`src/rtl/pb_debounce_pkg.sv`:
```
// pb_debounce_pkg
//   Shared definitions for the multi-channel push-button conditioner:
//   counter-width helpers and default timing constants.
package pb_debounce_pkg;

  localparam int DEF_TICK_DIV     = 4;
  localparam int DEF_STABLE_COUNT = 4;

  // Ceiling log2 of value; 0 for value <= 1.
  function automatic int clog2(input int value);
    int width;
    width = 0;
    for (int i = 0; i < 31; i++) begin
      if ((32'sd1 <<< i) < value) begin
        width = i + 1;
      end else begin
        width = width;
      end
    end
    return width;
  endfunction

  // Bits needed to hold 0..max_value, never less than one bit.
  function automatic int cnt_width(input int max_value);
    int width;
    width = clog2(max_value + 1);
    if (width < 1) begin
      width = 1;
    end else begin
      width = width;
    end
    return width;
  endfunction

endpackage

```
`src/rtl/pb_debounce_chan.sv`:
```
// pb_debounce_chan
//   One debounced channel: two-flop synchroniser, stability counter that
//   accepts a new level after STABLE_COUNT consecutive differing ticks,
//   rise/fall pulse registers and an optional long-press hold counter.
// Ports:
//   Clk      system clock
//   Reset    asynchronous active-high reset
//   tick     sample-tick clock enable from the shared prescaler
//   pb_in    raw asynchronous button input
//   pb_out   debounced level
//   pb_rise  1-cycle pulse on accepted 0->1
//   pb_fall  1-cycle pulse on accepted 1->0
//   pb_long  1-cycle pulse when a high level has lasted LONG_TICKS ticks
module pb_debounce_chan
  import pb_debounce_pkg::*;
#(
  parameter int STABLE_COUNT = DEF_STABLE_COUNT,
  parameter int LONG_TICKS   = 0,
  parameter int IDLE_LEVEL   = 0
) (
  input  logic Clk,
  input  logic Reset,
  input  logic tick,
  input  logic pb_in,
  output logic pb_out,
  output logic pb_rise,
  output logic pb_fall,
  output logic pb_long
);

  localparam int CW = cnt_width(STABLE_COUNT);
  localparam logic [CW-1:0] ST_LAST = CW'(STABLE_COUNT - 1);
  localparam logic IDLE_BIT = (IDLE_LEVEL != 0) ? 1'b1 : 1'b0;

  logic          sync1_r;
  logic          sync2_r;
  logic [CW-1:0] cnt_r;

  // Two-flop synchroniser for the asynchronous button input.
  always_ff @(posedge Clk or posedge Reset) begin
    if (Reset) begin
      sync1_r <= IDLE_BIT;
      sync2_r <= IDLE_BIT;
    end else begin
      sync1_r <= pb_in;
      sync2_r <= sync1_r;
    end
  end

  // Stability counter and accepted level; edge pulses default low so they
  // last exactly one clock even when ticks are sparse.
  always_ff @(posedge Clk or posedge Reset) begin
    if (Reset) begin
      cnt_r   <= {CW{1'b0}};
      pb_out  <= IDLE_BIT;
      pb_rise <= 1'b0;
      pb_fall <= 1'b0;
    end else begin
      pb_rise <= 1'b0;
      pb_fall <= 1'b0;
      if (tick) begin
        if (sync2_r == pb_out) begin
          cnt_r <= {CW{1'b0}};
        end else if (cnt_r == ST_LAST) begin
          pb_out  <= sync2_r;
          cnt_r   <= {CW{1'b0}};
          pb_rise <= sync2_r;
          pb_fall <= ~sync2_r;
        end else begin
          cnt_r <= cnt_r + CW'(1);
        end
      end else begin
        cnt_r <= cnt_r;
      end
    end
  end

  generate
    if (LONG_TICKS > 0) begin : g_long
      localparam int HW = cnt_width(LONG_TICKS);
      localparam logic [HW-1:0] HOLD_MAX  = HW'(LONG_TICKS);
      localparam logic [HW-1:0] HOLD_LAST = HW'(LONG_TICKS - 1);

      logic [HW-1:0] hold_r;

      // Hold counter saturates at LONG_TICKS so the pulse fires once per
      // press; only a release (pb_out low) re-arms it.
      always_ff @(posedge Clk or posedge Reset) begin
        if (Reset) begin
          hold_r  <= {HW{1'b0}};
          pb_long <= 1'b0;
        end else begin
          pb_long <= 1'b0;
          if (!pb_out) begin
            hold_r <= {HW{1'b0}};
          end else if (tick && (hold_r != HOLD_MAX)) begin
            hold_r  <= hold_r + HW'(1);
            pb_long <= (hold_r == HOLD_LAST);
          end else begin
            hold_r <= hold_r;
          end
        end
      end
    end else begin : g_no_long
      assign pb_long = 1'b0;
    end
  endgenerate

endmodule

```
`src/rtl/pb_debounce_multi.sv`:
```
// pb_debounce_multi
//   Multi-channel push-button conditioner. A shared prescaler produces a
//   one-clock sample tick every TICK_DIV clocks; each channel is debounced
//   independently against that tick.
// Ports:
//   Clk      system clock
//   Reset    asynchronous active-high reset
//   pb_in    raw button inputs, one bit per channel
//   pb_out   debounced levels
//   pb_rise  1-cycle pulses on accepted 0->1
//   pb_fall  1-cycle pulses on accepted 1->0
//   pb_long  1-cycle long-press pulses (tied low when LONG_TICKS = 0)
module pb_debounce_multi
  import pb_debounce_pkg::*;
#(
  parameter int CHANNELS     = 4,
  parameter int TICK_DIV     = DEF_TICK_DIV,
  parameter int STABLE_COUNT = DEF_STABLE_COUNT,
  parameter int LONG_TICKS   = 0,
  parameter int IDLE_LEVEL   = 0
) (
  input  logic                Clk,
  input  logic                Reset,
  input  logic [CHANNELS-1:0] pb_in,
  output logic [CHANNELS-1:0] pb_out,
  output logic [CHANNELS-1:0] pb_rise,
  output logic [CHANNELS-1:0] pb_fall,
  output logic [CHANNELS-1:0] pb_long
);

  localparam int PW = cnt_width(TICK_DIV - 1);
  localparam logic [PW-1:0] PS_LAST = PW'(TICK_DIV - 1);

  logic [PW-1:0] ps_cnt_r;
  logic          tick_s;

  // Tick is a clock enable, high during the last count of each period;
  // with TICK_DIV = 1 the counter sits at zero and tick stays high.
  assign tick_s = (ps_cnt_r == PS_LAST);

  // Sample-tick prescaler shared by all channels.
  always_ff @(posedge Clk or posedge Reset) begin
    if (Reset) begin
      ps_cnt_r <= {PW{1'b0}};
    end else if (tick_s) begin
      ps_cnt_r <= {PW{1'b0}};
    end else begin
      ps_cnt_r <= ps_cnt_r + PW'(1);
    end
  end

  generate
    for (genvar ch = 0; ch < CHANNELS; ch++) begin : g_chan
      pb_debounce_chan #(
        .STABLE_COUNT (STABLE_COUNT),
        .LONG_TICKS   (LONG_TICKS),
        .IDLE_LEVEL   (IDLE_LEVEL)
      ) u_chan (
        .Clk     (Clk),
        .Reset   (Reset),
        .tick    (tick_s),
        .pb_in   (pb_in[ch]),
        .pb_out  (pb_out[ch]),
        .pb_rise (pb_rise[ch]),
        .pb_fall (pb_fall[ch]),
        .pb_long (pb_long[ch])
      );
    end
  endgenerate

endmodule

```
`config.mk`:
```
export PLATFORM = ihp-sg13g2
export DESIGN_NAME = pb_debounce_multi
export DESIGN_NICKNAME = d
export VERILOG_FILES = /design/src/rtl/pb_debounce_pkg.sv /design/src/rtl/pb_debounce_chan.sv /design/src/rtl/pb_debounce_multi.sv
export SDC_FILE = /design/constraint.sdc
export NUM_CORES = 1
export LEC_CHECK = 0
export BUFFER_PORTS_ARGS = -buffer_cell sg13g2_buf_4
export CORE_AREA = 24 24 105 108
export DETAILED_ROUTE_END_ITERATION = 8
export DIE_AREA = 0 0 129 132
export PLACE_DENSITY = 0.66
export SYNTH_ARGS = -nofsm -noshare
export SYNTH_HDL_FRONTEND = slang
export SYNTH_HIERARCHICAL = 1
export SYNTH_SLANG_ARGS = --single-unit
```
`constraint.sdc`:
```
create_clock -name Clk -period 1.1 [get_ports Clk]
set_input_delay 0.33 -clock Clk [delete_from_list [all_inputs] [get_ports Clk]]
set_output_delay 0.33 -clock Clk [all_outputs]
set_load 0.05 [all_outputs]
```
`ihp-sg13g2_excerpts/config.mk`:
```
# Excerpt of ihp-sg13g2/config.mk
# A value set with ?= is a default, which the design's own settings replace.
export DONT_USE_CELLS += \
sg13g2_lgcp_1 \
sg13g2_sighold \
sg13g2_slgcp_1 \
sg13g2_dfrbp_2
export IO_PLACER_V ?= Metal2
export IO_PLACER_H ?= Metal3
export CORE_MARGIN ?= 17.5
export PLACE_DENSITY ?= 0.65
export MIN_ROUTING_LAYER    ?= Metal2
export MAX_ROUTING_LAYER    ?= Metal5
```
`ihp-sg13g2_excerpts/tech.lef`:
```
# Excerpt of ihp-sg13g2/lef/sg13g2_tech.lef
LAYER Metal1
  TYPE ROUTING ;
  DIRECTION HORIZONTAL ;
  PITCH 0.42 ;
  WIDTH 0.16 ;
END Metal1
LAYER Metal2
  TYPE ROUTING ;
  DIRECTION VERTICAL ;
  PITCH 0.48 ;
  WIDTH 0.20 ;
END Metal2
LAYER Metal3
  TYPE ROUTING ;
  DIRECTION HORIZONTAL ;
  PITCH 0.42 ;
  WIDTH 0.20 ;
END Metal3
LAYER Metal4
  TYPE ROUTING ;
  DIRECTION VERTICAL ;
  PITCH 0.48 ;
  WIDTH 0.20 ;
END Metal4
LAYER Metal5
  TYPE ROUTING ;
  DIRECTION HORIZONTAL ;
  PITCH 0.42 ;
  WIDTH 0.20 ;
END Metal5
# Excerpt of ihp-sg13g2/lef/sg13g2_stdcell.lef
SITE CoreSite
  CLASS CORE ;
  SIZE 0.48 BY 3.78 ;
END CoreSite
```
`ihp-sg13g2_excerpts/setRC.tcl`:
```
# Excerpt of ihp-sg13g2/setRC.tcl
# Resistance in kohm and capacitance in pF, per um of wire. Final timing uses extracted values instead.
set_layer_rc -layer Metal2 -resistance 2.53519E-03 -capacitance 1.69121E-04
set_layer_rc -layer Metal3 -resistance 1.54329E-03 -capacitance 1.82832E-04
set_layer_rc -layer Metal4 -resistance 6.31424E-04 -capacitance 1.66454E-04
set_layer_rc -layer Metal5 -resistance 6.84051E-04 -capacitance 8.57431E-05
set_wire_rc -signal -resistance 2.07259E-03 -capacitance 1.73072E-04
set_wire_rc -clock -resistance 2.48603E-03 -capacitance 1.44812E-04
```
`ihp-sg13g2_excerpts/cells.lib`:
```
/* An excerpt, not the whole library; the values are those that the flow read. It holds, for a
   selection of cell families, the type with the most total area after synthesis (run 1). Some cells
   of the worst setup path after layout (run 1) are included. Delay tables are given for some arcs
   of that path, cut to the rows and columns near its slews and loads. Of an arc's conditions, only
   those that set its delay on the path are kept. Further tables are examples, with their first few
   index points only. Other cells, attributes and tables are omitted. */
/* ihp-sg13g2/lib/sg13g2_stdcell_typ_1p20V_25C.lib */
library (sg13g2_stdcell_typ_1p20V_25C) {
  delay_model : table_lookup;
  capacitive_load_unit (1,pf);
  leakage_power_unit : "1pW";
  time_unit : "1ns";
  voltage_unit : "1V";
  nom_temperature : 25;
  nom_voltage : 1.2;
  operating_conditions (sg13g2_stdcell_typ_1p20V_25C) {
    process : 1;
    temperature : 25;
    voltage : 1.2;
  }
  lu_table_template (TIMING_DELAY_7x7ds1) {
    variable_1 : input_net_transition;
    variable_2 : total_output_net_capacitance;
  }
  power_lut_template (passive_POWER_7x1ds1) {
    variable_1 : input_transition_time;
  }
  cell (sg13g2_a221oi_1) {
    area : 14.5152;
    cell_leakage_power : 157.856;
    pin (Y) {
      direction : "output";
      function : "!((A1*A2)+(B1*B2)+C1)";
    }
    pin (A1) {
      direction : "input";
      capacitance : 0.00296655;
    }
    pin (A2) {
      direction : "input";
      capacitance : 0.00300247;
    }
    pin (B1) {
      direction : "input";
      capacitance : 0.00292453;
    }
    pin (B2) {
      direction : "input";
      capacitance : 0.00302059;
    }
    pin (C1) {
      direction : "input";
      capacitance : 0.0028559;
    }
  }
  cell (sg13g2_and2_1) {
    area : 9.072;
    pin (X) {
      direction : "output";
      function : "(A*B)";
      timing () {
        related_pin : "A";
        timing_sense : positive_unate;
        timing_type : combinational;
        cell_rise (TIMING_DELAY_7x7ds1) {
          index_1 ("0.0186, 0.0966, 0.174");
          index_2 ("0.0234, 0.039");
          values ( \
            "0.135082, 0.178785", \
            "0.168245, 0.211872", \
            "0.190195, 0.234048" \
          );
        }
      }
    }
    pin (A) {
      direction : "input";
      capacitance : 0.00254256;
    }
    pin (B) {
      direction : "input";
      capacitance : 0.00253612;
    }
  }
  cell (sg13g2_and2_2) {
    area : 10.8864;
    pin (X) {
      direction : "output";
      function : "(A*B)";
      timing () {
        related_pin : "B";
        timing_sense : positive_unate;
        timing_type : combinational;
        cell_rise (TIMING_DELAY_7x7ds1) {
          index_1 ("0.0966, 0.174");
          index_2 ("0.001, 0.0468, 0.078");
          values ( \
            "0.119986, 0.198528, 0.24261", \
            "0.144608, 0.224905, 0.269037" \
          );
        }
      }
    }
    pin (A) {
      direction : "input";
      capacitance : 0.00253864;
    }
    pin (B) {
      direction : "input";
      capacitance : 0.00255322;
    }
  }
  cell (sg13g2_dfrbpq_1) {
    area : 48.9888;
    cell_leakage_power : 510.516;
    pin (Q) {
      direction : "output";
      function : "IQ";
      timing () {
        related_pin : "CLK";
        timing_sense : non_unate;
        timing_type : rising_edge;
        cell_rise (TIMING_DELAY_7x7ds1) {
          index_1 ("0.0186, 0.0966");
          index_2 ("0.001, 0.0234, 0.039");
          values ( \
            "0.156312, 0.221556, 0.264872", \
            "0.193883, 0.259702, 0.303134" \
          );
        }
      }
    }
    pin (CLK) {
      direction : "input";
      capacitance : 0.00276968;
      internal_power () {
        rise_power (passive_POWER_7x1ds1) {
          index_1 ("0.0186, 0.0966, 0.174");
          values ( \
            "0.0110468, 0.0106605, 0.0106869" \
          );
        }
      }
    }
    pin (D) {
      direction : "input";
      capacitance : 0.00141962;
    }
    pin (RESET_B) {
      direction : "input";
      capacitance : 0.00508666;
    }
    ff (IQ,IQN) {
      clear : "RESET_B'";
      clocked_on : "CLK";
      next_state : "D";
    }
  }
  cell (sg13g2_inv_1) {
    area : 5.4432;
    cell_leakage_power : 63.0032;
    pin (Y) {
      direction : "output";
      function : "!(A)";
    }
    pin (A) {
      direction : "input";
      capacitance : 0.00286745;
    }
  }
  cell (sg13g2_mux2_1) {
    area : 18.144;
    cell_leakage_power : 246.339;
    pin (X) {
      direction : "output";
      function : "(!S*A0)+(S*A1)";
      timing () {
        related_pin : "S";
        timing_sense : negative_unate;
        timing_type : combinational;
        when : "(A0 * !A1)";
        cell_rise (TIMING_DELAY_7x7ds1) {
          index_1 ("0.0966, 0.174");
          index_2 ("0.001, 0.0234, 0.039");
          values ( \
            "0.148863, 0.218209, 0.261906", \
            "0.169573, 0.238893, 0.282511" \
          );
        }
      }
    }
    pin (A0) {
      direction : "input";
      capacitance : 0.00278055;
    }
    pin (A1) {
      direction : "input";
      capacitance : 0.00288461;
    }
    pin (S) {
      direction : "input";
      capacitance : 0.00505031;
    }
  }
  cell (sg13g2_nand3_1) {
    area : 9.072;
    pin (Y) {
      direction : "output";
      function : "!(A*B*C)";
      timing () {
        related_pin : "C";
        timing_sense : negative_unate;
        timing_type : combinational;
        cell_fall (TIMING_DELAY_7x7ds1) {
          index_1 ("0.0186, 0.0966, 0.174");
          index_2 ("0.001, 0.0234, 0.039");
          values ( \
            "0.0571511, 0.192513, 0.285443", \
            "0.0828929, 0.223763, 0.317191", \
            "0.099889, 0.250183, 0.344842" \
          );
        }
      }
    }
    pin (A) {
      direction : "input";
      capacitance : 0.00287977;
    }
    pin (B) {
      direction : "input";
      capacitance : 0.00300949;
    }
    pin (C) {
      direction : "input";
      capacitance : 0.00297917;
    }
  }
}
```
# Yosys cells after proc, flatten, opt, wreduce, memory -nomap -nowiden
# Index checks and enable logic that the tools add are counted.
# W data, S select, Z words.
[word_totals]
reg_bits = 34
[op_classes]
reduce_logical = 4
mux = 33
n_eq_ne = 9
n_addsub = 5
bitwise_logic = 8
[ops]
columns = ["operator", "n"]
rows = [
  ["$mux W1", 24],
  ["$mux W3", 8],
  ["$add A3 B1 Y3 const B", 4],
  ["$eq A3 B2 Y1 const B", 4],
  ["$reduce_and A3 Y1", 4],
  ["$not A1 Y1", 8],
  ["$eq A1 B1 Y1", 4],
  ["$add A2 B1 Y2 const B", 1],
  ["$eq A2 B2 Y1 const B", 1],
  ["$mux W2", 1],
]

# Logic depth before layout (Yosys ltp)
# Gate-level depths: netlist (run 1).
[logic_depth]
ltp_word = 4
mapped_depth = 4
mapped_depth_nobuf = 4

# By module
# The synthesis (run 1) kept the hierarchy.
[by_module_without_submodules]
columns = ["module", "area_each_um2", "n_inst", "cells_per_inst", "seq_area_each_um2"]
rows = [
  ["pb_debounce_chan", 564.3, 4, 25, 391.9],
  ["pb_debounce_multi", 132.5, 1, 6, 98.0],
]

# Least setup slack after synthesis (run 1)
# Ideal clock, no wire load.
[synth_timing]
path_kind = "register to register"
from = "reg ps_cnt_r[0]"
to = "reg g_chan[0].u_chan.pb_out"
t_required_ps = 978
path_buffers = 0
period_less_slack_ps = 1033
path_stages_with_launch = 5
setup_ps = 122
t_arrival_ps = 911
setup_slack_ps = 67
cell_sequence = "dfrbpq_1 and2_1 and2_2 nand3_1 mux2_1"
[synth_between]
elab_chain_len = 2
[synth_lines]
columns = ["element", "line_no", "source"]
rows = [
  ["from (decl)", "pb_debounce_multi.sv:34", "logic [PW-1:0] ps_cnt_r;"],
  ["from (signal assigned)", "pb_debounce_multi.sv:44", "ps_cnt_r <= {PW{1'b0}};"],
  ["from (signal assigned)", "pb_debounce_multi.sv:46", "ps_cnt_r <= {PW{1'b0}};"],
  ["from (signal assigned)", "pb_debounce_multi.sv:48", "ps_cnt_r <= ps_cnt_r + PW'(1);"],
  ["$eq A2 B2 Y1", "pb_debounce_multi.sv:39", "assign tick_s = (ps_cnt_r == PS_LAST);"],
  ["via tick_s", "pb_debounce_multi.sv:35", "logic tick_s;"],
  ["$reduce_and A3 Y1 (no line)", "-", ""],
  ["to (signal assigned)", "pb_debounce_chan.sv:65", "pb_out <= sync2_r;"],
  ["to (decl)", "pb_debounce_chan.sv:25", "output logic pb_out,"],
]
# The timed path passes the listed nets, and every way through them passes these cells.
# A chain may end at the register's enable or synchronous reset.

# Worst setup path after layout (run 1)
[layout_timing]
from = "reg ps_cnt_r[0]"
to = "reg g_chan[2].u_chan.pb_out"
[layout_between]
elab_chain_len = 2
[layout_lines]
columns = ["element", "line_no"]
rows = [
  ["$eq A2 B2 Y1", "pb_debounce_multi.sv:39"],
  ["via tick_s", "pb_debounce_multi.sv:35"],
  ["$reduce_and A3 Y1 (no line)", "-"],
  ["to (signal assigned)", "pb_debounce_chan.sv:65"],
  ["to (decl)", "pb_debounce_chan.sv:25"],
]
# The timed path passes the listed nets, and every way through them passes these cells.

# The excerpt's cells in the synthesized netlist (run 1)
[synth_cells_by_type]
columns = ["cell", "n", "area_um2"]
rows = [
  ["dfrbpq_1", 34, 1665.6],
  ["mux2_1", 8, 145.2],
  ["a221oi_1", 8, 116.1],
  ["inv_1", 14, 76.2],
  ["and2_2", 4, 43.5],
  ["nand3_1", 4, 36.3],
  ["and2_1", 1, 9.1],
  ["other types (8)", 33, 297.6],
  ["all cells", 106, 2389.6],
]

# Slew, load and delay along the final worst setup path (run 1)
# Extracted parasitics: loads include the wires, and delays are computed at the effective capacitance, not at the whole load.
[layout_launch]
path_kind = "register to register"
launch_clock_arrival_ns = 0.2181
[layout_arcs]
columns = ["cell", "pins", "edges", "wire_delay_in_ns", "input_transition_ns", "fanout", "load_cap_pF", "arc_delay_ns"]
rows = [
  ["dfrbpq_1", "CLK->Q", "rise->rise", 0.0000, 0.0398, 3, 0.0156, 0.2090],
  ["and2_1", "A->X", "rise->rise", 0.0001, 0.0715, 8, 0.0316, 0.1803],
  ["and2_2", "B->X", "rise->rise", 0.0005, 0.1357, 3, 0.0116, 0.1508],
  ["nand3_1", "C->Y", "rise->fall", 0.0000, 0.0432, 3, 0.0172, 0.1645],
  ["mux2_1", "S->X", "fall->rise", 0.0003, 0.1654, 1, 0.0031, 0.1737],
]
[layout_path_end]
t_arrival_ns = 1.0974
t_required_ns = 1.2003
setup_slack_ns = 0.1029

==> Flow_metrics.wiki, run 1 <==
{| class="wikitable"
! Metric !! Value
|-
| Number of antenna repair diodes || 0
|-
| Combinational share of power || 0.129
|-
| Area enclosed by the die boundary || 17030 um2
|-
| Clock net sink count || 34
|-
| GRT Total Usage || 0.02951
|-
| Cell at the slowest stage of the critical path || sg13g2_dfrbpq_1
|-
| Area taken by multi-input logic gates || 560.6 um2
|-
| Ports || 22
|-
| Initial core utilization || 0.3733
|-
| Tap cells || 0
|-
| Endpoint class of the critical path || flop
|-
| Initial antenna violation count || 0
|-
| Clock transition at path regs || 40 ps
|-
| Arrival time at the worst endpoint || 1100 ps
|-
| Clock share of power || 0.196
|-
| Routed via count divided by cell count || 5.659
|-
| Sequential share of the synthesized area || 0.6970
|-
| Total overflow reported by the global router || 0
|-
| Result of the run || finished clean
|-
| Maximum clock insertion buffer count || 2
|-
| Mean instance size in the synthesized netlist || 22.54 um2
|-
| Setup repair bufs after CTS || 0
|-
| DRC violation total after the first TritonRoute iteration || 51
|-
| Net switching component of the power || 0.0006330 W
|-
| Required time at the endpoint of the critical path || 1200 ps
|-
| Worst slew pin tran || 224.7 ps
|-
| Total chip power || 0.003046 W
|-
| Sequence of cells on the critical path || and2_1, and2_2, nand3_1, mux2_1
|-
| Setup repair after global routing missed its margin || false
|-
| Number of max-fanout violations in the final report || 0
|-
| Register bit total from synthesis || 34
|-
| Post-cts gate resize count || 0
|-
| Max_cap viols || 0
|-
| Core area || 6401 um2
|-
| Fin crit period || 997.1 ps
|-
| CP startpoint kind || flop
|-
| Setup Viol. Count Final || 0
|-
| Filler instances || 382
|-
| Warning count from the yosys run || 7
|-
| Max_slew headroom || 0.9104
|-
| Final Hold Vio Count || 0
|-
| Count of buffers inserted at the top-level ports || 17
|-
| Peak ir drop on the vdd network || 3.017 mV
|-
| H-tree level count || 3
|-
| Router iterations before antenna repair || 4
|-
| Number of buffers created by CTS || 9
|-
| DRC violation count after routing || 0
|-
| Floorplan die height || 132 um
|-
| Cell Pwr Density || 1088 nW/um2
|-
| Area growth from synthesis to layout || 17.16%
|-
| Worst hold path type || flop to flop
|-
| Width of the chip || 129 um
|-
| Layout cell share with drive strength beyond 1 || 0.2464
|-
| Number of different library cells in the post-synthesis netlist || 15
|-
| Detailed Route WL || 3138 um
|-
| Mapped Nets || 112
|-
| Highest achievable clock rate || 1003 MHz
|-
| FP Rows || 21
|-
| Proportion of netlist area held by the largest area contributor || 0.6970
|-
| Area taken by flip-flops and latches || 1666 um2
|-
| Type of the worst setup path || flop to flop
|-
| Synth Cell Area || 2390 um2
|-
| Flop pwr share || 0.676
|-
| Crit Path Max Fanout || 8
|-
| Largest stage delay on the critical path || 210 ps
|-
| CTS tree || done
|-
| Routability Congestion || 0.4616
|-
| Later-pin clock latency in the skew report || 220 ps
|-
| Post-route ant nets || 0
|-
| Fraction of the cycle the final worst path needs || 0.9065
|-
| First-pass GRT wire length || 5220 um
|-
| Total leakage power || 239.8 nW
|-
| Area contributors post-synth || sg13g2_dfrbpq_1 70%, sg13g2_mux2_1 6.1%, sg13g2_a221oi_1 4.9%
|-
| Setup TNS after final layout || 0 ps
|-
| Library cell with the largest summed area after synthesis || sg13g2_dfrbpq_1
|-
| Final Non-Filler Cells || 138
|-
| Net switching share of the total power || 0.2078
|-
| Skew final || 2.657 ps
|-
| Routed vias || 781
|-
| Number of nets in the final layout || 140
|-
| Pin count of the biggest net entering global routing || 9
|-
| Number of placed instances with taps included || 123
|-
| CTS Root Buffer Type || sg13g2_buf_4
|-
| DP HPWL || 2317 um
|-
| Average routed wire per standard cell || 22.74 um
|-
| Internal portion of total power || 0.002413 W
|-
| Number of global-route vias before repair || 830
|-
| Post-Synthesis Cells || 106
|-
| Slack of the worst reg-to-reg path || 100 ps
|-
| Post-cts hold buffer count || 0
|-
| Count of final max-slew check failures || 0
|}
-- cell usage in the layout, fill, tap and decap left out --
cell type,instances
sg13g2_xnor2_1,4
sg13g2_nand3_1,4
sg13g2_nor3_1,8
sg13g2_xor2_1,1
sg13g2_tielo,4
sg13g2_buf_1,4
sg13g2_mux2_1,8
sg13g2_a221oi_1,8
sg13g2_and2_1,1
sg13g2_a21oi_1,4
sg13g2_dfrbpq_1,34
sg13g2_inv_1,20
sg13g2_and2_2,4
sg13g2_inv_2,4
sg13g2_buf_4,26
sg13g2_nor2_1,4
-- power by group through the flow --
stage,logic [W],registers [W],clock network (W)
floorplan,0.000186,0.00214,0
global placement,0.000382,0.00206,0
detailed placement,0.000395,0.00207,0
CTS,0.000398,0.00206,0.000616
global route,0.000436,0.00208,0.000672
finish,0.000392,0.00206,0.000596
-- per-layer routing --
metal | vias up | part of all wire | routed length, um | track usage
Metal3 | 4 | 0.40 | 1257 | 0.04394
Metal2 | 343 | 0.59 | 1865 | 0.07742
Metal4 | 0 | 0.0048 | 15 | 0
Metal5 | - | 0 | 0 | 0
Metal1 | 434 | - | - | -
-- kinds of logic after synthesis --
kind of cell	synth area share
other	0.01215
muxes	0.06074
and+or+nand+nor	0.07973
AOI/OAI and AO/OA	0.06378
buffers and inverters	0.05619
DFF	0.6970
xor gates and xnor gates	0.03037
-- state kept, by name, summed over array words and instances, names as in the netlist --
name and cells:
g_chan.u_chan/pb_rise 4, g_chan.u_chan/pb_out 4, g_chan.u_chan/sync2_r 4, ps_cnt_r 2, g_chan.u_chan/pb_fall 4, g_chan.u_chan/cnt_r 12, g_chan.u_chan/sync1_r 4
-- per-stage QoR --
step / hold WS [ps] / setup slack (ps) / cell area (um2) / util
floorplan: 183.6 / 67.30 / 2390 / -
global placement: 186.0 / 168.6 / 2636 / 0.4118
detailed placement: 188.0 / 131.7 / 2636 / 0.4118
CTS: 186.1 / 106.9 / 2800 / 0.4374
global route: 163.4 / 25.87 / 2800 / 0.4374
finish: 195.7 / 102.9 / 2800 / 0.4374
-- worst max-delay path, delay by kind of cell, from the launching register on --
family	cells	cell delay (ps)
mux	1	170
flops	1	210
simple gates	3	490
-- Yosys cell counts --
| cell | instances |
|---|---|
| sg13g2_inv_2 | 4 |
| sg13g2_nor2_1 | 4 |
| sg13g2_tielo | 4 |
| sg13g2_xor2_1 | 1 |
| sg13g2_nor3_1 | 8 |
| sg13g2_inv_1 | 14 |
| sg13g2_dfrbpq_1 | 34 |
| sg13g2_a221oi_1 | 8 |
| sg13g2_and2_1 | 1 |
| sg13g2_a21oi_1 | 4 |
| sg13g2_buf_1 | 4 |
| sg13g2_mux2_1 | 8 |
| sg13g2_and2_2 | 4 |
| sg13g2_nand3_1 | 4 |
| sg13g2_xnor2_1 | 4 |
-- area by class of cell --
type	count	area share
Clock buffer	9	0.04666
Sequential cell	34	0.5949
Inverter	18	0.03759
Clock inverter	6	0.01167
Multi-Input combinational cell	46	0.2003
Timing Repair Buffer	21	0.09851
Tie cell	4	0.01037
-- path summary, 6_finish.rpt --
kind | start | to | cells past startpoint
worst max-delay path | ps_cnt_r[0] | g_chan[2].u_chan/pb_out | 4
worst max register to register | ps_cnt_r[0] | g_chan[2].u_chan/pb_out | 4
max in group asynchronous | Reset | g_chan[1].u_chan/sync1_r | 2
min in group asynchronous | Reset | ps_cnt_r[0] | 2
worst min register to register | g_chan[1].u_chan/sync1_r | g_chan[1].u_chan/sync2_r | 0
worst min-delay path | g_chan[1].u_chan/sync1_r | g_chan[1].u_chan/sync2_r | 0
No activity file was read; power rests on OpenSTA's default activity.
==> run 2: changes to the inputs <==
Settings changed: CELL_PAD_IN_SITES_DETAIL_PLACEMENT set to 1, CELL_PAD_IN_SITES_GLOBAL_PLACEMENT set to 1, PLACE_DENSITY 0.66 to 0.75.
Clock period 1.1 ns to 0.87 ns, I/O delays scaled along.
==> Flow_metrics.wiki, run 2 (synthesized netlist as in run 1, its figures left out) <==
{| class="wikitable"
! Metric !! Value
|-
| Metal2 Routed Length || 2283 um (+22%)
|-
| Ports || 22 (unchanged)
|-
| Maximum clock insertion buffer count || 2 (unchanged)
|-
| Type of the worst setup path || flop to flop
|-
| Worst slew pin tran || 221.1 ps (-3.555 ps)
|-
| DP HPWL || 2506 um (+8.2%)
|-
| Routability Congestion || 0.4607 (-0.19%)
|-
| Clock share of power || 0.191 (-0.005)
|-
| CTS Root Buffer Type || sg13g2_buf_4
|-
| Number of antenna repair diodes || 0 (unchanged)
|-
| Endpoint class of the critical path || flop
|-
| Result of the run || complete, but fails checks
|-
| Total overflow reported by the global router || 0 (unchanged)
|-
| Clock net sink count || 34 (unchanged)
|-
| CTS tree || done
|-
| Count of final max-slew check failures || 0 (unchanged)
|-
| Highest achievable clock rate || 1145 MHz (+14%)
|-
| Number of buffers created by CTS || 9 (unchanged)
|-
| Internal portion of total power || 0.003136 W (+30%)
|-
| Setup Viol. Count Final || 2 (+2)
|-
| Slack of the critical path || -3.356 ps (-106.2 ps)
|-
| Later-pin clock latency in the skew report || 220 ps (about the same)
|-
| Routed via count divided by cell count || 5.470 (-3.4%)
|-
| Router iterations before antenna repair || 4 (unchanged)
|-
| Failing checks || setup timing
|-
| Pin count of the biggest net entering global routing || 9 (unchanged)
|-
| Number of max-fanout violations in the final report || 0 (unchanged)
|-
| Net switching share of the total power || 0.2112 (+0.003340)
|-
| Fin crit period || 873.4 ps (-123.8 ps)
|-
| Setup repair after global routing missed its margin || true
|-
| Tap cells || 0 (unchanged)
|-
| Arrival time at the worst endpoint || 980 ps (-120 ps)
|-
| Worst hold path type || primary input to flop
|-
| CP startpoint kind || flop
|-
| Clock transition at path regs || 40 ps (about the same)
|-
| Core area || 6401 um2 (unchanged)
|-
| Cell Pwr Density || 1343 nW/um2 (+23%)
|-
| Most common cell after layout, fill and taps aside || sg13g2_dfrbpq_1
|-
| Initial antenna violation count || 0 (unchanged)
|-
| Largest stage delay on the critical path || 190 ps (-20 ps)
|-
| Initial core utilization || 0.3733 (unchanged)
|-
| Flip-flop count of the largest register after layout || 12 (unchanged)
|-
| First-pass GRT wire length || 5580 um (+6.9%)
|-
| DRC violation count after routing || 0 (unchanged)
|-
| Sequence of cells on the critical path || and2_2, and2_2, nand3_1, mux2_1
|-
| Final Hold Vio Count || 0 (unchanged)
|-
| Crit Path Max Fanout || 7 (-1)
|-
| Detailed Route WL || 3594 um (+15%)
|-
| Most frequent cells in the layout || 29 x sg13g2_dfrbpq_1, 22 x sg13g2_buf_4, 20 x sg13g2_inv_1
|-
| Flop pwr share || 0.664 (-0.012)
|-
| H-tree level count || 3 (unchanged)
|-
| Routed vias || 815 (+4.4%)
|-
| Metal4 Routed Length || 5 um (-67%)
|-
| Max_slew headroom || 0.9118 (+0.001418)
|-
| Number of global-route vias before repair || 871 (+4.9%)
|-
| Max_cap viols || 0 (unchanged)
|-
| Floorplan die height || 132 um (unchanged)
|-
| Area enclosed by the die boundary || 17030 um2 (unchanged)
|-
| DRC violation total after the first TritonRoute iteration || 49 (-3.9%)
|-
| Total leakage power || 220.6 nW (-8.0%)
|-
| Worst Hold Margin || 126.5 ps (-69.18 ps)
|-
| FP Rows || 21 (unchanged)
|-
| Count of buffers inserted at the top-level ports || 17 (unchanged)
|-
| Cell at the slowest stage of the critical path || sg13g2_dfrbpq_2
|-
| Net switching component of the power || 0.0008395 W (+33%)
|-
| Average routed wire per standard cell || 24.12 um (+6.1%)
|-
| Largest Register || g_chan.u_chan/cnt_r
|-
| Fraction of the cycle the final worst path needs || 1.004 (+0.09739)
|-
| Number of nets in the final layout || 151 (+7.9%)
|-
| Width of the chip || 129 um (unchanged)
|-
| Worst-case setup slack after placement || -37.14 ps (-168.8 ps)
|-
| Metal3 wirelength from detailed routing || 1305 um (+3.8%)
|-
| Area growth from synthesis to layout || 23.84%
|-
| Peak ir drop on the vdd network || 3.341 mV (+11%)
|-
| Layout cell share with drive strength beyond 1 || 0.3087 (+0.06235)
|-
| Skew final || 2.132 ps (-0.5250 ps)
|-
| Post-route ant nets || 0 (unchanged)
|-
| Most frequent cell on the critical path || sg13g2_and2_2
|-
| Required time at the endpoint of the critical path || 970 ps (-230 ps)
|-
| Post-cts hold buffer count || 0 (unchanged)
|-
| Combinational share of power || 0.145 (+0.016)
|-
| GRT Total Usage || 0.03089 (+0.001374)
|}
## run 2: cell count changes in the layout (fill, tap and decap cells not counted), sizes merged
cell / previous run / this run
buf: 30 / 41
## run 2: layout make-up
cell class	count	area, um2
flip-flops and latches	34	1675
clock buffers	9	130.6
tie cells	4	29.03
inverters	18	105.2
fillers	417	3442
repair buffers	32	395.5
clock inverters	6	32.66
multi-input cells	46	591.5
## run 2: worst max-delay path: cells and delay by family (launching register included)
family,cells,cell delay [ps]
flip-flops,1,190
multiplexers,1,170
AND/OR/NAND/NOR,3,410
## run 2: power groups by stage
stage | Combinational, W | Clock [W] | Sequential [W]
2_1_floorplan | 0.000235 | 0 | 0.00271
6_report | 0.000576 | 0.000760 | 0.00264
4_1_cts | 0.000578 | 0.000782 | 0.00262
3_5_place_dp | 0.000501 | 0 | 0.00263
5_1_grt | 0.000625 | 0.000857 | 0.00267
3_3_place_gp | 0.000485 | 0 | 0.00261
## run 2: final timing paths
kind	startpoint	end	slack (ps)	depth (start not counted)
max in group asynchronous	Reset	g_chan[3].u_chan/cnt_r[1]	400	2
min	pb_in[2]	g_chan[2].u_chan/sync1_r	130	1
max reg2reg	ps_cnt_r[0]	g_chan[1].u_chan/pb_out	-3	4
min in group asynchronous	Reset	ps_cnt_r[1]	280	2
max	ps_cnt_r[0]	g_chan[1].u_chan/pb_out	-3	4
min reg2reg	g_chan[1].u_chan/sync1_r	g_chan[1].u_chan/sync2_r	200	0
## run 2: routing by layer
layer,vias to the layer above,share of wire,GRT usage
Metal5,-,0,0
Metal4,0,0.0014,0
Metal3,2,0.36,0.04244
Metal2,355,0.64,0.08545
Metal1,458,-,-
## run 2: repair_timing
item / 4_1_cts / 5_1_grt
setup buffers: 5 / 6
pin swaps: 3 / 6
gates resized for setup: 4 / 10
setup endpoints to repair: 9 / 20
## run 2: stage by stage
stage / TNS (ps) / util / std cells / power (W) / cell area (um2)
2_1_floorplan: -167.0 / - / 106 / 0.002944 / 2393
3_3_place_gp: 0 / 0.4135 / 124 / 0.003094 / 2647
3_5_place_dp: -79.28 / 0.4135 / 124 / 0.003133 / 2647
4_1_cts: -8.990 / 0.4504 / 144 / 0.003983 / 2883
5_1_grt: -465.9 / 0.4623 / 149 / 0.004150 / 2959
6_report: -4.557 / 0.4623 / 149 / 0.003976 / 2959
==> run 3: changes to the inputs <==
Settings changed: ABC_AREA set to 1, CORE_AREA 24 24 105 108 to 24 24 106 109, DIE_AREA 0 0 129 132 to 0 0 130 133, PLACE_DENSITY 0.75 to not set, PLACE_DENSITY_LB_ADDON set to 0.1.
==> Flow_metrics.wiki, run 3 <==
{| class="wikitable"
! Metric !! Value
|-
| Result of the run || finished clean
|-
| Reg-to-Reg Start || ps_cnt_r[1]
|-
| Routability Congestion || 0.5079 (+10%)
|-
| Count of buffers inserted at the top-level ports || 17 (unchanged)
|-
| Max_cap viols || 0 (unchanged)
|-
| Reg2reg end || g_chan[2].u_chan/pb_out
|-
| Pin count of the biggest net entering global routing || 9 (unchanged)
|-
| Tap cells || 0 (unchanged)
|-
| Combinational family with the most area after synthesis || simple AND/OR/NAND/NOR gates
|-
| Most used standard cell by instance count after synthesis || sg13g2_dfrbpq_1
|-
| Later-pin clock latency in the skew report || 220 ps (about the same)
|-
| Number of different library cells in the post-synthesis netlist || 12 (-3)
|-
| Worst Hold Margin || 122.5 ps (-3.951 ps)
|-
| Worst hold path type || primary input to flop
|-
| Slack of the critical path || 46.36 ps (+49.72 ps)
|-
| Core area || 6477 um2 (+1.2%)
|-
| Clock transition at path regs || 40 ps (about the same)
|-
| Floorplan die height || 133 um (+0.76%)
|-
| Sequential share of the synthesized area || 0.6755 (-0.02154)
|-
| Cell Pwr Density || 1218 nW/um2 (-9.4%)
|-
| Detailed Route WL || 3527 um (-1.9%)
|-
| Final Hold Vio Count || 0 (unchanged)
|-
| Most frequent cells in the layout || 29 x sg13g2_dfrbpq_1, 28 x sg13g2_inv_1, 22 x sg13g2_buf_4
|-
| Routed via count divided by cell count || 4.888 (-11%)
|-
| Utilization after layout || 0.4597 (-0.002638)
|-
| Setup Viol. Count Final || 0 (-2)
|-
| Warning count from the yosys run || 7 (unchanged)
|-
| Library cell with the largest summed area after synthesis || sg13g2_dfrbpq_1
|-
| Arrival time at the worst endpoint || 930 ps (-50 ps)
|-
| Sequence of cells on the critical path || nand2_2, inv_2, buf_8, nand2_2, nor2b_2, nand2_2, nand2_2, nand2_1
|-
| Peak ir drop on the vdd network || 5.581 mV (+67%)
|-
| Cell depth of the worst flop-to-flop path || 8 (+4)
|-
| Maximum clock insertion buffer count || 2 (unchanged)
|-
| Slack of the worst reg-to-reg path || 50 ps (+50 ps)
|-
| Average routed wire per standard cell || 20.87 um (-13%)
|-
| CP startpoint kind || flop
|-
| Highest achievable clock rate || 1214 MHz (+6.0%)
|-
| Top Family by Delay on Critical Path || simple AND/OR/NAND/NOR gates
|-
| Worst Hold End || g_chan[0].u_chan/sync1_r
|-
| Width of the chip || 130 um (+0.78%)
|-
| FP Rows || 21 (unchanged)
|-
| Count of final max-slew check failures || 0 (unchanged)
|-
| Clock net sink count || 34 (unchanged)
|-
| Mapped Nets || 141 (+26%)
|-
| CTS tree || done
|-
| Register bit total from synthesis || 34 (unchanged)
|-
| Worst slew pin tran || 226.3 ps (+5.161 ps)
|-
| Number of nets in the final layout || 171 (+13%)
|-
| Total overflow reported by the global router || 0 (unchanged)
|-
| Multiplexer fraction of the synthesized cell area || 0 (-0.06074)
|-
| Number of buffers created by CTS || 9 (unchanged)
|-
| Most frequent cell on the critical path || sg13g2_nand2_2
|-
| GRT Total Usage || 0.03171 (+0.0008199)
|-
| Crit path buf inv count || 2 (+2)
|-
| Number of max-fanout violations in the final report || 0 (unchanged)
|-
| Cell at the slowest stage of the critical path || sg13g2_dfrbpq_2
|-
| Launch point of the worst hold path || pb_in[0]
|-
| Routed vias || 826 (+1.3%)
|-
| Xor/xnor share of the synthesized area || 0.005887 (-0.02449)
|-
| Endpoint class of the critical path || flop
|-
| Post-synthesis compound-gate area fraction || 0 (-0.06378)
|-
| Initial core utilization || 0.3807 (+0.007373)
|-
| Synth Cell Area || 2466 um2 (+3.2%)
|-
| DP HPWL || 2626 um (+4.8%)
|-
| Ports || 22 (unchanged)
|-
| Total leakage power || 219.5 nW (-0.53%)
|-
| Max_slew headroom || 0.9098 (-0.002058)
|-
| Commonest register cell after synthesis || sg13g2_dfrbpq_1
|-
| H-tree level count || 3 (unchanged)
|-
| Cell depth of the worst hold path || 1 (unchanged)
|-
| Proportion of netlist area held by the largest area contributor || 0.6755 (-0.02154)
|-
| Layout cell share with drive strength beyond 1 || 0.3077 (-0.001033)
|-
| Area growth from synthesis to layout || 20.75%
|-
| Number of global-route vias before repair || 939 (+7.8%)
|-
| Fraction of the mapped netlist area in simple logic gates || 0.2443 (+0.1646)
|-
| Skew final || 3.255 ps (+1.123 ps)
|-
| Worst-case setup slack after placement || 23.18 ps (+60.32 ps)
|-
| Post-Synthesis Cells || 135 (+27%)
|-
| Largest stage delay on the critical path || 200 ps (about the same)
|-
| Fin crit period || 823.6 ps (-49.72 ps)
|-
| Largest Register || g_chan.u_chan/cnt_r
|-
| Origin of the worst setup path || ps_cnt_r[1]
|-
| Initial antenna violation count || 0 (unchanged)
|-
| Required time at the endpoint of the critical path || 980 ps (about the same)
|-
| Post-route ant nets || 0 (unchanged)
|-
| First-pass GRT wire length || 5774 um (+3.5%)
|-
| DRC violation total after the first TritonRoute iteration || 30 (-39%)
|-
| Leading post-synthesis cells by instance count || 34 x sg13g2_dfrbpq_1, 23 x sg13g2_inv_1, 17 x sg13g2_nand2_1
|-
| Most common cell after layout, fill and taps aside || sg13g2_dfrbpq_1
|-
| Router iterations before antenna repair || 4 (unchanged)
|-
| Area enclosed by the die boundary || 17290 um2 (+1.5%)
|-
| Fraction of the cycle the final worst path needs || 0.9467 (-0.05715)
|-
| Flip-flop count of the largest register after layout || 12 (unchanged)
|-
| Type of the worst setup path || flop to flop
|-
| CTS Root Buffer Type || sg13g2_buf_4
|-
| Area contributors post-synth || sg13g2_dfrbpq_1 68%, sg13g2_nand2_2 5.3%, sg13g2_inv_1 5.1%
|-
| Mean instance size in the synthesized netlist || 18.26 um2 (-19%)
|-
| DRC violation count after routing || 0 (unchanged)
|-
| Number of antenna repair diodes || 0 (unchanged)
|-
| Crit Path Max Fanout || 6 (-1)
|}
## run 3: cell types whose count changed after synthesis, sizes merged
cell | previous run | this run
nand2 | 0 | 29
nor2 | 4 | 16
a221oi | 8 | 0
mux2 | 8 | 0
nor2b | 0 | 8
and2 | 5 | 0
inv | 18 | 23
a21oi | 4 | 0
nor3 | 8 | 12
xnor2 | 4 | 0
## run 3: power by group
group          switching, W  internal, W
registers         0.0000889      0.00233
clock network      0.000374     0.000399
logic              0.000209     0.000225
## run 3: how the worst max path moves through the flow
| stage | cells past startpoint | slack, ps | endpoint |
|---|---|---|---|
| floorplan | 7 | 40 | g_chan[0].u_chan/pb_out |
| global placement | 8 | 40 | g_chan[3].u_chan/pb_out |
| detailed placement | 8 | 20 | g_chan[2].u_chan/pb_out |
| CTS | 8 | 6 | g_chan[0].u_chan/pb_out |
| global route | 8 | -9 | g_chan[2].u_chan/pb_out |
| finish | 8 | 50 | g_chan[2].u_chan/pb_out |
## run 3: cell families after synthesis
logic type    Yosys count
xor+xnor                1
buf+inv                27
flops                  34
other cells             4
simple gates           69
## run 3: through the flow
| step | instance area, um2 | setup TNS, ps | power (W) | cells |
|---|---|---|---|---|
| after global routing | 2977 | -9.389 | 0.003786 | 169 |
| final | 2977 | 0 | 0.003626 | 169 |
| after detailed placement | 2709 | 0 | 0.002812 | 151 |
| after CTS | 2908 | 0 | 0.003657 | 166 |
| after global placement | 2709 | 0 | 0.002797 | 151 |
| after floorplan | 2466 | 0 | 0.002684 | 135 |
## run 3: timing repair
item,in CTS,in global routing
setup endpoints to repair,4,20
hold buffers,0,0
pin swaps,0,2
gates resized for setup,4,12
setup buffers,0,3
## run 3: routing by layer
layer,up-vias,part of all wire,GRT usage,wire (um)
Metal4,0,0.0011,0,4
Metal2,336,0.58,0.08307,2055
Metal5,-,0,0,0
Metal3,2,0.42,0.04816,1468
Metal1,488,-,-,-
## run 3: area by class of cell
cell class	count	area [um2]
tie cells	4	29.03
multi-input cells	70	624.2
flip-flops and latches	34	1675
fillers	445	3500
repair buffers	23	359.3
clock buffers	9	130.6
clock inverters	6	32.66
inverters	23	127.0
